[src/rtl/measurement_readout_pkg.sv]
// Shared definitions for the measurement readout path: sync byte, sequence width,
// FSM state encoding and the frame-length helper.
package measurement_readout_pkg;

  localparam logic [7:0] SYNC_BYTE = 8'hA5;
  localparam int         SEQ_BITS  = 8;

  typedef enum logic [1:0] {
    ST_IDLE,
    ST_LOAD,
    ST_SHIFT,
    ST_GAP
  } readout_state_e;

  // A frame is the sync byte, the sequence number and two saturated time fields.
  function automatic int frame_len(input int out_bits);
    return 8 + SEQ_BITS + 2 * out_bits;
  endfunction

endpackage

[src/rtl/measurement_readout_if.sv]
// Measurement-in / serial-out signal bundle of the readout block.
interface measurement_readout_if #(
  parameter int DATA_BITS  = 32,
  parameter int FIFO_DEPTH = 4
);
  localparam int LEVEL_BITS = $clog2(FIFO_DEPTH) + 1;

  logic                  pulse;
  logic [DATA_BITS-1:0]  time_high;
  logic [DATA_BITS-1:0]  time_low;
  logic                  clr_ovf;
  logic                  sck;
  logic                  sdo;
  logic                  sframe;
  logic                  overflow;
  logic [LEVEL_BITS-1:0] fifo_level;

  modport master (
    output pulse, time_high, time_low, clr_ovf,
    input  sck, sdo, sframe, overflow, fifo_level
  );

  modport slave (
    input  pulse, time_high, time_low, clr_ovf,
    output sck, sdo, sframe, overflow, fifo_level
  );

endinterface

[src/rtl/measurement_readout_fifo.sv]
// Small synchronous FIFO for captured measurements; a pop frees room for a push
// arriving in the same cycle, even when full.
module measurement_readout_fifo #(
  parameter int WIDTH = 32,
  parameter int DEPTH = 4
) (
  input  logic                       clk,
  input  logic                       rst_n,
  input  logic                       push,
  input  logic                       pop,
  input  logic [WIDTH-1:0]           din,
  output logic [WIDTH-1:0]           dout,
  output logic                       full,
  output logic                       empty,
  output logic [$clog2(DEPTH):0]     level
);

  localparam int AW = $clog2(DEPTH);

  logic [WIDTH-1:0] mem [DEPTH];
  logic [AW-1:0]    wr_ptr;
  logic [AW-1:0]    rd_ptr;
  logic             do_push;
  logic             do_pop;

  assign full    = (level == (AW+1)'(DEPTH));
  assign empty   = (level == '0);
  assign do_pop  = pop && !empty;
  assign do_push = push && (!full || do_pop);
  assign dout    = mem[rd_ptr];

  always_ff @(posedge clk) begin
    if (do_push) begin
      mem[wr_ptr] <= din;
    end
  end

  always_ff @(posedge clk or negedge rst_n) begin
    if (!rst_n) begin
      wr_ptr <= '0;
      rd_ptr <= '0;
      level  <= '0;
    end else begin
      if (do_push) begin
        wr_ptr <= wr_ptr + 1'b1;
      end
      if (do_pop) begin
        rd_ptr <= rd_ptr + 1'b1;
      end
      if (do_push && !do_pop) begin
        level <= level + 1'b1;
      end else if (do_pop && !do_push) begin
        level <= level - 1'b1;
      end
    end
  end

endmodule

[src/rtl/measurement_readout.sv]
// Captures frequency-counter results on PULSE into a FIFO and ships each entry
// as a fixed-length frame over an SCK/SDO/SFRAME serial link.
module measurement_readout
  import measurement_readout_pkg::*;
#(
  parameter int DATA_BITS  = 32,
  parameter int OUT_BITS   = 16,
  parameter int FIFO_DEPTH = 4,
  parameter int CLK_DIV    = 4,
  parameter int GAP_CYCLES = 4
) (
  input  logic                  clk,
  input  logic                  rst_n,
  measurement_readout_if.slave  bus
);

  localparam int FL         = frame_len(OUT_BITS);
  localparam int ENTRY_BITS = SEQ_BITS + 2 * OUT_BITS;
  localparam int LEVEL_BITS = $clog2(FIFO_DEPTH) + 1;
  localparam int BIT_BITS   = $clog2(FL);
  localparam int DIV_BITS   = $clog2(CLK_DIV);
  localparam int GAP_BITS   = $clog2(GAP_CYCLES + 1);

  function automatic logic [OUT_BITS-1:0] sat(input logic [DATA_BITS-1:0] x);
    return ((x >> OUT_BITS) != '0) ? '1 : x[OUT_BITS-1:0];
  endfunction

  readout_state_e        state;
  logic [SEQ_BITS-1:0]   seq;
  logic                  overflow;
  logic                  pop;
  logic                  drop;
  logic                  fifo_full;
  logic                  fifo_empty;
  logic [ENTRY_BITS-1:0] fifo_din;
  logic [ENTRY_BITS-1:0] fifo_dout;
  logic [LEVEL_BITS-1:0] level;
  logic [FL-1:0]         frame_word;
  logic [FL-1:0]         shift_reg;
  logic [BIT_BITS-1:0]   bit_cnt;
  logic [DIV_BITS-1:0]   div_cnt;
  logic [GAP_BITS-1:0]   gap_cnt;
  logic                  sck;
  logic                  sdo;
  logic                  sframe;

  assign pop        = (state == ST_LOAD);
  assign drop       = bus.pulse && fifo_full && !pop;
  assign fifo_din   = {seq, sat(bus.time_high), sat(bus.time_low)};
  assign frame_word = {SYNC_BYTE, fifo_dout};

  assign bus.sck        = sck;
  assign bus.sdo        = sdo;
  assign bus.sframe     = sframe;
  assign bus.overflow   = overflow;
  assign bus.fifo_level = level;

  measurement_readout_fifo #(
    .WIDTH (ENTRY_BITS),
    .DEPTH (FIFO_DEPTH)
  ) u_fifo (
    .clk   (clk),
    .rst_n (rst_n),
    .push  (bus.pulse),
    .pop   (pop),
    .din   (fifo_din),
    .dout  (fifo_dout),
    .full  (fifo_full),
    .empty (fifo_empty),
    .level (level)
  );

  // Sequence advances on every strobe, dropped or not, so the receiver sees gaps.
  always_ff @(posedge clk or negedge rst_n) begin
    if (!rst_n) begin
      seq      <= '0;
      overflow <= 1'b0;
    end else begin
      if (bus.pulse) begin
        seq <= seq + 1'b1;
      end
      if (drop) begin
        overflow <= 1'b1;
      end else if (bus.clr_ovf) begin
        overflow <= 1'b0;
      end
    end
  end

  always_ff @(posedge clk or negedge rst_n) begin
    if (!rst_n) begin
      state     <= ST_IDLE;
      shift_reg <= '0;
      bit_cnt   <= '0;
      div_cnt   <= '0;
      gap_cnt   <= '0;
      sck       <= 1'b0;
      sdo       <= 1'b0;
      sframe    <= 1'b0;
    end else begin
      case (state)
        ST_IDLE: begin
          if (!fifo_empty) begin
            state <= ST_LOAD;
          end
        end
        ST_LOAD: begin
          shift_reg <= frame_word;
          sdo       <= frame_word[FL-1];
          sframe    <= 1'b1;
          sck       <= 1'b0;
          bit_cnt   <= '0;
          div_cnt   <= '0;
          state     <= ST_SHIFT;
        end
        ST_SHIFT: begin
          // Outputs are set one cycle ahead, so SCK rises when the next count reaches half a bit.
          if (div_cnt == DIV_BITS'(CLK_DIV - 1)) begin
            div_cnt <= '0;
            sck     <= 1'b0;
            if (bit_cnt == BIT_BITS'(FL - 1)) begin
              sframe  <= 1'b0;
              sdo     <= 1'b0;
              gap_cnt <= '0;
              state   <= ST_GAP;
            end else begin
              bit_cnt   <= bit_cnt + 1'b1;
              shift_reg <= shift_reg << 1;
              sdo       <= shift_reg[FL-2];
            end
          end else begin
            div_cnt <= div_cnt + 1'b1;
            sck     <= (div_cnt >= DIV_BITS'(CLK_DIV / 2 - 1));
          end
        end
        ST_GAP: begin
          if (gap_cnt == GAP_BITS'(GAP_CYCLES - 1)) begin
            state <= ST_IDLE;
          end else begin
            gap_cnt <= gap_cnt + 1'b1;
          end
        end
        default: state <= ST_IDLE;
      endcase
    end
  end

endmodule
[src/flat_wrapper.sv]
// flat-port wrapper written by rule: the top's interface ports become plain ports
module measurement_readout_flat import measurement_readout_pkg::*;
#(
  parameter int DATA_BITS  = 32,
  parameter int OUT_BITS   = 16,
  parameter int FIFO_DEPTH = 4,
  parameter int CLK_DIV    = 4,
  parameter int GAP_CYCLES = 4
)
  (clk, rst_n, bus_pulse, bus_time_high, bus_time_low, bus_clr_ovf, bus_sck, bus_sdo, bus_sframe, bus_overflow, bus_fifo_level);
  measurement_readout_if #(.DATA_BITS(DATA_BITS), .FIFO_DEPTH(FIFO_DEPTH)) bus_i ();
  input  logic clk;
  input  logic rst_n;
  input wire logic [$bits(bus_i.pulse)-1:0] bus_pulse;
  input wire logic [$bits(bus_i.time_high)-1:0] bus_time_high;
  input wire logic [$bits(bus_i.time_low)-1:0] bus_time_low;
  input wire logic [$bits(bus_i.clr_ovf)-1:0] bus_clr_ovf;
  output wire logic [$bits(bus_i.sck)-1:0] bus_sck;
  output wire logic [$bits(bus_i.sdo)-1:0] bus_sdo;
  output wire logic [$bits(bus_i.sframe)-1:0] bus_sframe;
  output wire logic [$bits(bus_i.overflow)-1:0] bus_overflow;
  output wire logic [$bits(bus_i.fifo_level)-1:0] bus_fifo_level;
  assign bus_i.pulse = bus_pulse;
  assign bus_i.time_high = bus_time_high;
  assign bus_i.time_low = bus_time_low;
  assign bus_i.clr_ovf = bus_clr_ovf;
  assign bus_sck = bus_i.sck;
  assign bus_sdo = bus_i.sdo;
  assign bus_sframe = bus_i.sframe;
  assign bus_overflow = bus_i.overflow;
  assign bus_fifo_level = bus_i.fifo_level;
  measurement_readout #(.DATA_BITS(DATA_BITS), .OUT_BITS(OUT_BITS), .FIFO_DEPTH(FIFO_DEPTH), .CLK_DIV(CLK_DIV), .GAP_CYCLES(GAP_CYCLES)) u_core (.clk(clk), .rst_n(rst_n), .bus(bus_i));
endmodule
[config.mk]
export PLATFORM = ihp-sg13g2
export DESIGN_NAME = measurement_readout_flat
export DESIGN_NICKNAME = d
export VERILOG_FILES = /design/src/rtl/measurement_readout_pkg.sv /design/src/rtl/measurement_readout_if.sv /design/src/rtl/measurement_readout_fifo.sv /design/src/rtl/measurement_readout.sv /design/src/flat_wrapper.sv
export SDC_FILE = /design/constraint.sdc
export NUM_CORES = 1
export LEC_CHECK = 0
export ABC_AREA = 1
export CAP_MARGIN = 20
export CORE_ASPECT_RATIO = 1.25
export CORE_MARGIN = 22
export CORE_UTILIZATION = 56
export CTS_CLUSTER_DIAMETER = 80
export DETAILED_ROUTE_END_ITERATION = 12
export DONT_BUFFER_PORTS = 1
export GPL_TIMING_DRIVEN = 1
export PLACE_DENSITY = 0.89
export SYNTH_ARGS = -nofsm -noshare
export SYNTH_HDL_FRONTEND = slang
export SYNTH_SLANG_ARGS = --single-unit
[constraint.sdc]
create_clock -name clk -period 1.03 [get_ports clk]
set_input_delay 0.0515 -clock clk [delete_from_list [all_inputs] [get_ports clk]]
set_output_delay 0.0515 -clock clk [all_outputs]
set_load 0.05 [all_outputs]
Word-level counts from Yosys, hierarchy flattened
Memory sizes are Yosys's and may differ from the RTL's.
Cells that the tools add are included.
W data, S select, Z words.
{"block": "totals", "ff_bits": 79, "wordCells": 94, "memories": 1, "ramBits": 160}
{"block": "op_classes", "n_reduce_logical": 25, "n_mux": 33, "n_lt_le_gt_ge": 1, "n_addsub": 8, "eq_ne": 13}
{"name": "u_core.u_fifo.mem", "depth": 4, "width": 40, "rd": 1, "rd_clocked_by_memory_dff": 0, "wr": 1, "line_no": "measurement_readout_fifo.sv:20", "text": "logic [WIDTH-1:0] mem [DEPTH];"}
{"cell": "$mux W47", "n": 2}
{"cell": "$pmux W47 S2", "n": 1}
{"cell": "$reduce_bool A32 Y1", "n": 2}
{"cell": "$mux W16", "n": 2}
{"cell": "$mux W3", "n": 5}
{"cell": "$mux W6", "n": 2}
{"cell": "$pmux W6 S2", "n": 1}
{"cell": "$mux W2", "n": 5}
{"cell": "$mux W1", "n": 9}
{"cell": "$add A8 B1 Y8 const B", "n": 1}
{"cell": "$pmux W2 S4", "n": 1}
{"cell": "$reduce_and A4 Y1", "n": 2}
{"cell": "$reduce_bool A2 Y1", "n": 4}
{"cell": "$add A2 B1 Y2 const B", "n": 3}
{"cell": "$add A3 B1 Y3 const B", "n": 2}
{"cell": "$add A6 B1 Y6 const B", "n": 1}
{"cell": "$eq A2 B2 Y1 const B", "n": 3}
{"cell": "$eq A6 B6 Y1 const B", "n": 1}
{"cell": "$logic_and A1 B1 Y1", "n": 6}
{"cell": "$ne A2 B1 Y1 const B", "n": 3}
{"cell": "$ne A2 B2 Y1 const B", "n": 3}
{"cell": "$pmux W1 S2", "n": 3}
{"cell": "$pmux W3 S2", "n": 1}
{"cell": "$reduce_and A3 Y1", "n": 2}
{"cell": "other kinds (11)", "n": 15}

Longest topological paths before layout
Gate-level depths: netlist of run 1.
{"block": "logic_depth", "depth_word": 9, "ltp_mapped": 11, "ltp_nobuf": 10}

By module
From an unflattened synthesis of run 1, not the netlist that was laid out.
{"block": "hier_totals", "hier_cells": 1237, "hier_area_um2": 21199.2}
{"mod": "measurement_readout_fifo", "area_each_um2": 14789.5, "cells_per_inst": 833, "instances": 1, "seq_area_each_um2": 8181.1}
{"mod": "measurement_readout", "area_each_um2": 6409.7, "cells_per_inst": 404, "instances": 1, "seq_area_each_um2": 3478.2}

Worst setup path after synthesis of run 1
OpenSTA, ideal clock, no wires.
{"block": "synth_path", "kind": "register to register", "startpoint": "register u_core.u_fifo.level[0]", "endpoint": "memory u_core.u_fifo.mem[1][34] in the netlist's numbering", "arrival_time_ns": 1.097, "synth_period_minus_slack_ns": 1.221, "path_slack_ns": -0.191, "setup_ns": 0.124, "path_buffers": 2, "stages_incl_launch_ff": 10, "cell_sequence": "dfrbpq_1 nor2_2 nand3_1 nand2_2 inv_1 nand2_2 nor2_2 buf_4 buf_4 a21oi_1"}
{"block": "synth_between", "elab_chain_cells": 7, "elab_cells_between_ends": 9, "classes_between": "eq/ne (1); mux (2); reduce/logical (6)"}
{"item": "start: declaration", "line_no": "measurement_readout_fifo.sv:15", "text": "output logic [$clog2(DEPTH):0] level"}
{"item": "start signal: assignment", "line_no": "measurement_readout_fifo.sv:51", "text": "level <= level + 1'b1;"}
{"item": "start signal: assignment", "line_no": "measurement_readout_fifo.sv:53", "text": "level <= level - 1'b1;"}
{"item": "$logic_not A3 Y1", "line_no": "measurement_readout_fifo.sv:27", "text": "assign empty = (level == '0);"}
{"item": "$logic_not A1 Y1"}
{"item": "$logic_and A1 B1 Y1", "line_no": "measurement_readout_fifo.sv:28", "text": "assign do_pop = pop && !empty;"}
{"item": "$logic_or A1 B1 Y1 (*)", "line_no": "measurement_readout_fifo.sv:29", "text": "assign do_push = push && (!full || do_pop);"}
{"item": "$logic_and A1 B1 Y1 (*)", "line_no": "measurement_readout_fifo.sv:29"}
{"item": "$mux W1 (*)", "line_no": "measurement_readout_fifo.sv:33", "text": "if (do_push) begin"}
{"item": "$mux W1 (not written as such) (*)", "line_no": "measurement_readout_fifo.sv:34", "text": "mem[wr_ptr] <= din;"}
{"item": "end: declaration", "line_no": "measurement_readout_fifo.sv:20"}
Mark *: on every way between the ends. The rest lies on a longest branch, timed or not.

Worst setup path after layout of run 1
{"block": "layout_path", "startpoint": "register u_core.state[1]", "endpoint": "memory u_core.u_fifo.mem[1][31] in the netlist's numbering"}
{"block": "layout_between", "elab_chain_cells": 6}
{"item": "start: declaration", "line_no": "measurement_readout.sv:28", "text": "readout_state_e state;"}
{"item": "start signal: assignment", "line_no": "measurement_readout.sv:92", "text": "state <= ST_IDLE;"}
{"item": "start signal: assignment", "line_no": "measurement_readout.sv:104", "text": "state <= ST_LOAD;"}
{"item": "start signal: assignment", "line_no": "measurement_readout.sv:114", "text": "state <= ST_SHIFT;"}
{"item": "$eq A2 B1 Y1", "line_no": "measurement_readout.sv:47", "text": "assign pop = (state == ST_LOAD);"}
{"item": "$logic_and A1 B1 Y1", "line_no": "measurement_readout_fifo.sv:28"}
{"item": "$logic_or A1 B1 Y1", "line_no": "measurement_readout_fifo.sv:29"}
{"item": "$logic_and A1 B1 Y1", "line_no": "measurement_readout_fifo.sv:29"}
{"item": "$mux W1", "line_no": "measurement_readout_fifo.sv:33"}
{"item": "$mux W1 (not written as such)", "line_no": "measurement_readout_fifo.sv:34"}
Every way passes these cells.

==> results of run 1 <==
-- where the power goes --
part / internal (W) / switching (W) / total, W
clock: 0.00516 / 0.00305 / 0.00821
combinational: 0.00942 / 0.0117 / 0.0211
sequential: 0.0187 / 0.00187 / 0.0206
total: 0.0333 / 0.0167 / 0.0499
-- cell usage after synthesis, drive strengths merged --
cell type | instances | area [um2]
nor4 | 8 | 87.1
buf | 87 | 1120
dfrbpq | 238 | 11700
a21oi | 102 | 925
o21ai | 318 | 2880
xor2 | 2 | 29.0
nand2 | 230 | 1680
and2 | 1 | 9.07
mux2 | 1 | 18.1
nand3 | 49 | 445
xnor2 | 14 | 203
nand2b | 36 | 327
a21o | 2 | 25.4
nand4 | 1 | 10.9
inv | 218 | 1190
nor2b | 3 | 30.8
a22oi | 3 | 32.5
tiehi | 1 | 7.26
nor2 | 36 | 283
nor3 | 4 | 36.3
nand3b | 1 | 12.7
-- area by class of cell --
cell class,instances,share of cell area
Clock buffer,41,0.0565
Tie cell,160,0.0394
Sequential cell,238,0.397
Clock inverter,1,0.000246
Inverter,218,0.0414
Timing Repair Buffer,284,0.201
Multi-Input combinational cell,811,0.265
-- logic make-up (layout without fill, tap and decap cells) --
kind of cell / after synthesis / after routing / synth area share
AOI/OAI and AO/OA: 425 / 425 / 0.184
buffers and inverters: 305 / 544 / 0.110
xor gates and xnor gates: 16 / 16 / 0.0111
and+or+nand+nor: 369 / 369 / 0.139
DFF: 238 / 238 / 0.555
muxes: 1 / 1 / 0.000863
other: 1 / 160 / 0.000345
-- per-layer routing --
layer	vias up	GRT usage	routed length, um
Metal3	1649	0.178	25700
Metal2	6266	0.400	32400
Metal1	5177	-	-
Metal4	56	0.0422	14400
Metal5	-	0.000488	241
-- how the worst max path moves through the flow --
stage	start	end	slack (ps)
global route	u_core.state[1]	u_core.u_fifo.mem[3][25]	-510
floorplan	u_core.u_fifo.level[1]	u_core.u_fifo.mem[0][0]	-50
finish	u_core.state[1]	u_core.u_fifo.mem[1][31]	-470
CTS	u_core.bit_cnt[0]	u_core.shift_reg[16]	-250
detailed placement	u_core.state[1]	u_core.u_fifo.mem[1][10]	-330
global placement	u_core.state[1]	u_core.u_fifo.mem[0][0]	-130
-- critical path, stage by stage (launching register included) --
cell and delay [ps]:
dfrbpq_2 200, inv_4 30, nand2_2 40, nand3_1 170, nand2_2 140, inv_2 60, nand2_2 60, buf_4 110
nor2_2 50, buf_2 110, buf_16 90, buf_16 80, buf_8 70, o21ai_1 130
-- metrics by stage --
stage,TNS (ps),setup WS (ps)
final,-75070,-468
after floorplan,-6300,-45.2
after global routing,-83290,-511
after detailed placement,-33030,-333
after global placement,-15960,-128
after CTS,-33870,-245
-- timing repair --
| action | in CTS | in global routing |
|---|---|---|
| endpoints found under the setup margin | 226 | 230 |
| setup buffers | 60 | 39 |
| pin swaps | 27 | 37 |
| hold endpoints to repair | 57 | 69 |
| cloned | 0 | 0 |
| resized for setup | 313 | 100 |
==> flow_summary.ini, run 1 <==
[outcome]
status = complete, but fails checks
failed_checks = negative hold slack, negative setup slack

[routing]
drt.antenna.violating_nets = 0
drt_iter0_drc = 2043
drc_errors = 0
firstDrtPassIters = 5
via_count = 13100
via_per_inst = 7.50
routed_wl_um = 72700
wl_per_cell_um = 41.5

[timing]
rsz0062_at_grt = yes
fin_crit_ps = 1500
drv_fanout = 0
setup_viol = 231
setup_slack_ps = -468
hold_slack_ps = -136
tightest_slew_ps = 282
max_clock_freq_mhz = 668
slew-limit-headroom = 0.887
period_share = 1.45
hold_viol_final = 78
skew_ps = 13.4
drv_slew = 0

[setup_path]
path_class = flip-flop to flip-flop
end_kind = flip-flop
crit_fanout = 8
r2r-start = u_core.state[1]
r2r_end = u_core.u_fifo.mem[1][31]
crit_path_start_kind = flip-flop
r2r_slack_ps = -470
worstPathRequired_ps = 1170
r2r_cells = 13
arrival_ps = 1640

[floorplanning]
die_area_um2 = 56600
tapCellCount = 0
die_y_um = 261
fp.coreArea_um2 = 37200
rows = 57
die_width_um = 217
initial_core_util = 0.564
io_pins = 75

[synthesis]
postSynthCellCount = 1355
avgSynthCellArea_um2 = 15.5
yosysSeqAreaShare = 0.555
ys_ff_latch = 238
yosysWarnings = 1
syn_area_um2 = 21000
synthDistinctLibCells = 29

[cts]
hold_buffers = 2
cts_tree = built
cts_buffers = 39
root_buffer = buf_8
cts_buffer_depth = 3
clk_pin_slew_ps = 30
insertion_delay_ps = 300
cts_sinks = 238
htreeDepth = 3

[final_layout]
fillerInstances = 1021
fin_util = 0.791
largest_register_ff_count = 160
final_cell_mix = 318 x o21ai_1, 226 x dfrbpq_1, 210 x inv_1, 160 x tiehi, 150 x nand2_2
nets = 1820
multi_input_area_um2 = 7800
n_antenna_cell = 0
final_common_cell = o21ai_1
syn_to_final_growth_pct = 40.2
layout.cells.non_filler = 1753
fin_area_um2 = 29500
drive_gt1_frac = 0.258
register_area_um2 = 11700

[place]
place_area_um2 = 24000
dpl.cell_count = 1631
gp_congestion = 0.532
dp_hpwl_um = 29600
io_buffers = 0

[global_routing]
track_usage = 0.147
grt_overflow_total = 0
grt_max_degree = 79
grt_antenna_before_repair = 0
grt_pass1_wl_um = 94500
grt_pass1_vias = 11900

[power]
p_leak_nw = 873
irDropWorstVdd_v = 0.0293
finalPower_w = 0.0499
p_per_area_nw_per_um2 = 1700

[min_path]
min_path_type = input pin to async pin

[flow_run]
max_cap_violations = 0
Note: power is estimated with default switching activity, not from simulation.
==> run 2, diff against run 1 <==
--- a/config.mk
+++ b/config.mk
@@ -18,3 +18,4 @@
 export SYNTH_ARGS = -nofsm -noshare
 export SYNTH_HDL_FRONTEND = slang
 export SYNTH_SLANG_ARGS = --single-unit
+export TNS_END_PERCENT = 10
==> flow_summary.ini, run 2 (synthesis gave the netlist of run 1 again) <==
[setup_path]
arrival_ps = 1510
cp_cell_sequence = buf_8 > buf_8 > buf_8 > o21ai_1 > nand3_1 > o21ai_1 > nand2_1 > o21ai_1
path_class = flip-flop to flip-flop
slowest_stage = o21ai_1
critPathBufInv = 3
end_kind = flip-flop
crit_fanout = 7
path_delay_family = compound AO/OA/AOI/OAI gates
crit_path_start_kind = flip-flop
slowest_delay_ps = 230
worstPathRequired_ps = 1200

[cts]
cts_tree = built
clk_pin_slew_ps = 30
insertion_delay_ps = 300
cts_sinks = 238
cts_buffer_depth = 3
htreeDepth = 3
root_buffer = buf_8
cts_buffers = 39

[final_layout]
final_common_cell = o21ai_1
final_cell_mix = 318 x o21ai_1, 229 x dfrbpq_1, 211 x inv_1, 160 x nand2_1, 160 x tiehi
drive_gt1_frac = 0.197
largest_register_ff_count = 160
syn_to_final_growth_pct = 32.2
nets = 1798
n_antenna_cell = 0

[outcome]
failed_checks = max-fanout violations, negative setup slack
status = complete, but fails checks

[timing]
slew-limit-headroom = 0.689
period_share = 1.30
setup_slack_ps = -309
max_clock_freq_mhz = 747
drv_slew = 0
hold_slack_ps = 29.6
finalSetupTns_ps = -41260
setup_viol = 224
drv_fanout = 2
fin_crit_ps = 1340
hold_viol_final = 0
rsz0062_at_grt = yes
tightest_slew_ps = 779
skew_ps = 10.0

[power]
p_sw_frac = 0.327
irDropWorstVdd_v = 0.0253
internal-power_w = 0.0317
switchingPower_w = 0.0154
p_seq_frac = 0.433
p_per_area_nw_per_um2 = 1690
p_comb_frac = 0.393
p_leak_nw = 915
clkPwrFrac = 0.174

[flow_run]
max_cap_violations = 0

[floorplanning]
die_width_um = 217
fp.coreArea_um2 = 37200
io_pins = 75
initial_core_util = 0.564
die_area_um2 = 56600
tapCellCount = 0
die_y_um = 261
rows = 57

[place]
gp_congestion = 0.537
io_buffers = 0
dp_hpwl_um = 29100

[global_routing]
grt_max_degree = 56
track_usage = 0.127
grt_antenna_before_repair = 0
grt_pass1_vias = 11200
grt_overflow_total = 0
grt_pass1_wl_um = 83500

[min_path]
min_path_type = input pin to flip-flop

[routing]
routed_wl_um = 64500
drc_errors = 0
drt_iter0_drc = 1734
firstDrtPassIters = 5
wl_per_cell_um = 37.3
drt.antenna.violating_nets = 0
via_count = 12500
via_per_inst = 7.22
==> run 2: path summary, 6_finish.rpt <==
path	slack, ps	startpoint	cells past startpoint	endpoint
min reg2reg	300	u_core.u_fifo.mem[1][15]	2	u_core.u_fifo.mem[1][15]
min in group asynchronous	310	rst_n	1	u_core.bit_cnt[5]
max reg2reg	-310	u_core.u_fifo.rd_ptr[0]	8	u_core.shift_reg[22]
max	-310	u_core.u_fifo.rd_ptr[0]	8	u_core.shift_reg[22]
max in group asynchronous	60	rst_n	1	u_core.shift_reg[42]
min	30	bus_time_low[9]	3	u_core.u_fifo.mem[0][9]
==> run 2: worst register-to-register path, stage by stage (launching register included) <==
cell and delay, ps:
dfrbpq_2 200, buf_8 110, buf_8 110, buf_8 90
o21ai_1 230, nand3_1 200, o21ai_1 100, nand2_1 110
o21ai_1 60
==> run 2: stage by stage <==
stage / cell area (um2) / util / std cells / worst slack, ps / total power, W
2_1_floorplan: 22200 / - / 1514 / -45.2 / 0.0278
3_3_place_gp: 24000 / 0.644 / 1644 / -124 / 0.0321
6_report: 27800 / 0.746 / 1731 / -309 / 0.0471
5_1_grt: 27800 / 0.746 / 1731 / -390 / 0.0483
4_1_cts: 26700 / 0.718 / 1711 / -156 / 0.0430
3_5_place_dp: 24000 / 0.645 / 1645 / -212 / 0.0329
==> run 2: repair_timing <==
item | in CTS | in global routing
cloned | 0 | 0
gates resized for setup | 119 | 143
setup endpoints to repair | 221 | 236
hold buffers | 10 | 3
endpoints found under the hold margin | 44 | 22
setup buffers | 16 | 17
pin swaps | 16 | 32
==> run 2: cell type report <==
| class | count | area (um2) |
|---|---|---|
| Sequential cell | 238 | 11700 |
| Fill cell | 1226 | 9450 |
| Multi-Input combinational cell | 811 | 7440 |
| Timing Repair Buffer | 262 | 4620 |
| Clock buffer | 41 | 1660 |
| Inverter | 218 | 1220 |
| Tie cell | 160 | 1160 |
| Clock inverter | 1 | 7.26 |
==> run 2: power by group through the flow <==
stage	Combinational, W	Sequential (W)	Clock [W]
after floorplan	0.00807	0.0198	0
after global placement	0.0123	0.0197	0
after detailed placement	0.0130	0.0199	0
after CTS	0.0151	0.0200	0.00792
after global routing	0.0194	0.0206	0.00839
final	0.0185	0.0204	0.00820
==> run 2: routing by layer <==
metal,up-vias,wire length (um),GRT usage,share of wire
Metal1,5139,-,-,-
Metal2,5915,28900,0.348,0.45
Metal3,1409,23100,0.156,0.36
Metal4,31,12400,0.0324,0.19
Metal5,-,120,0,0.0019
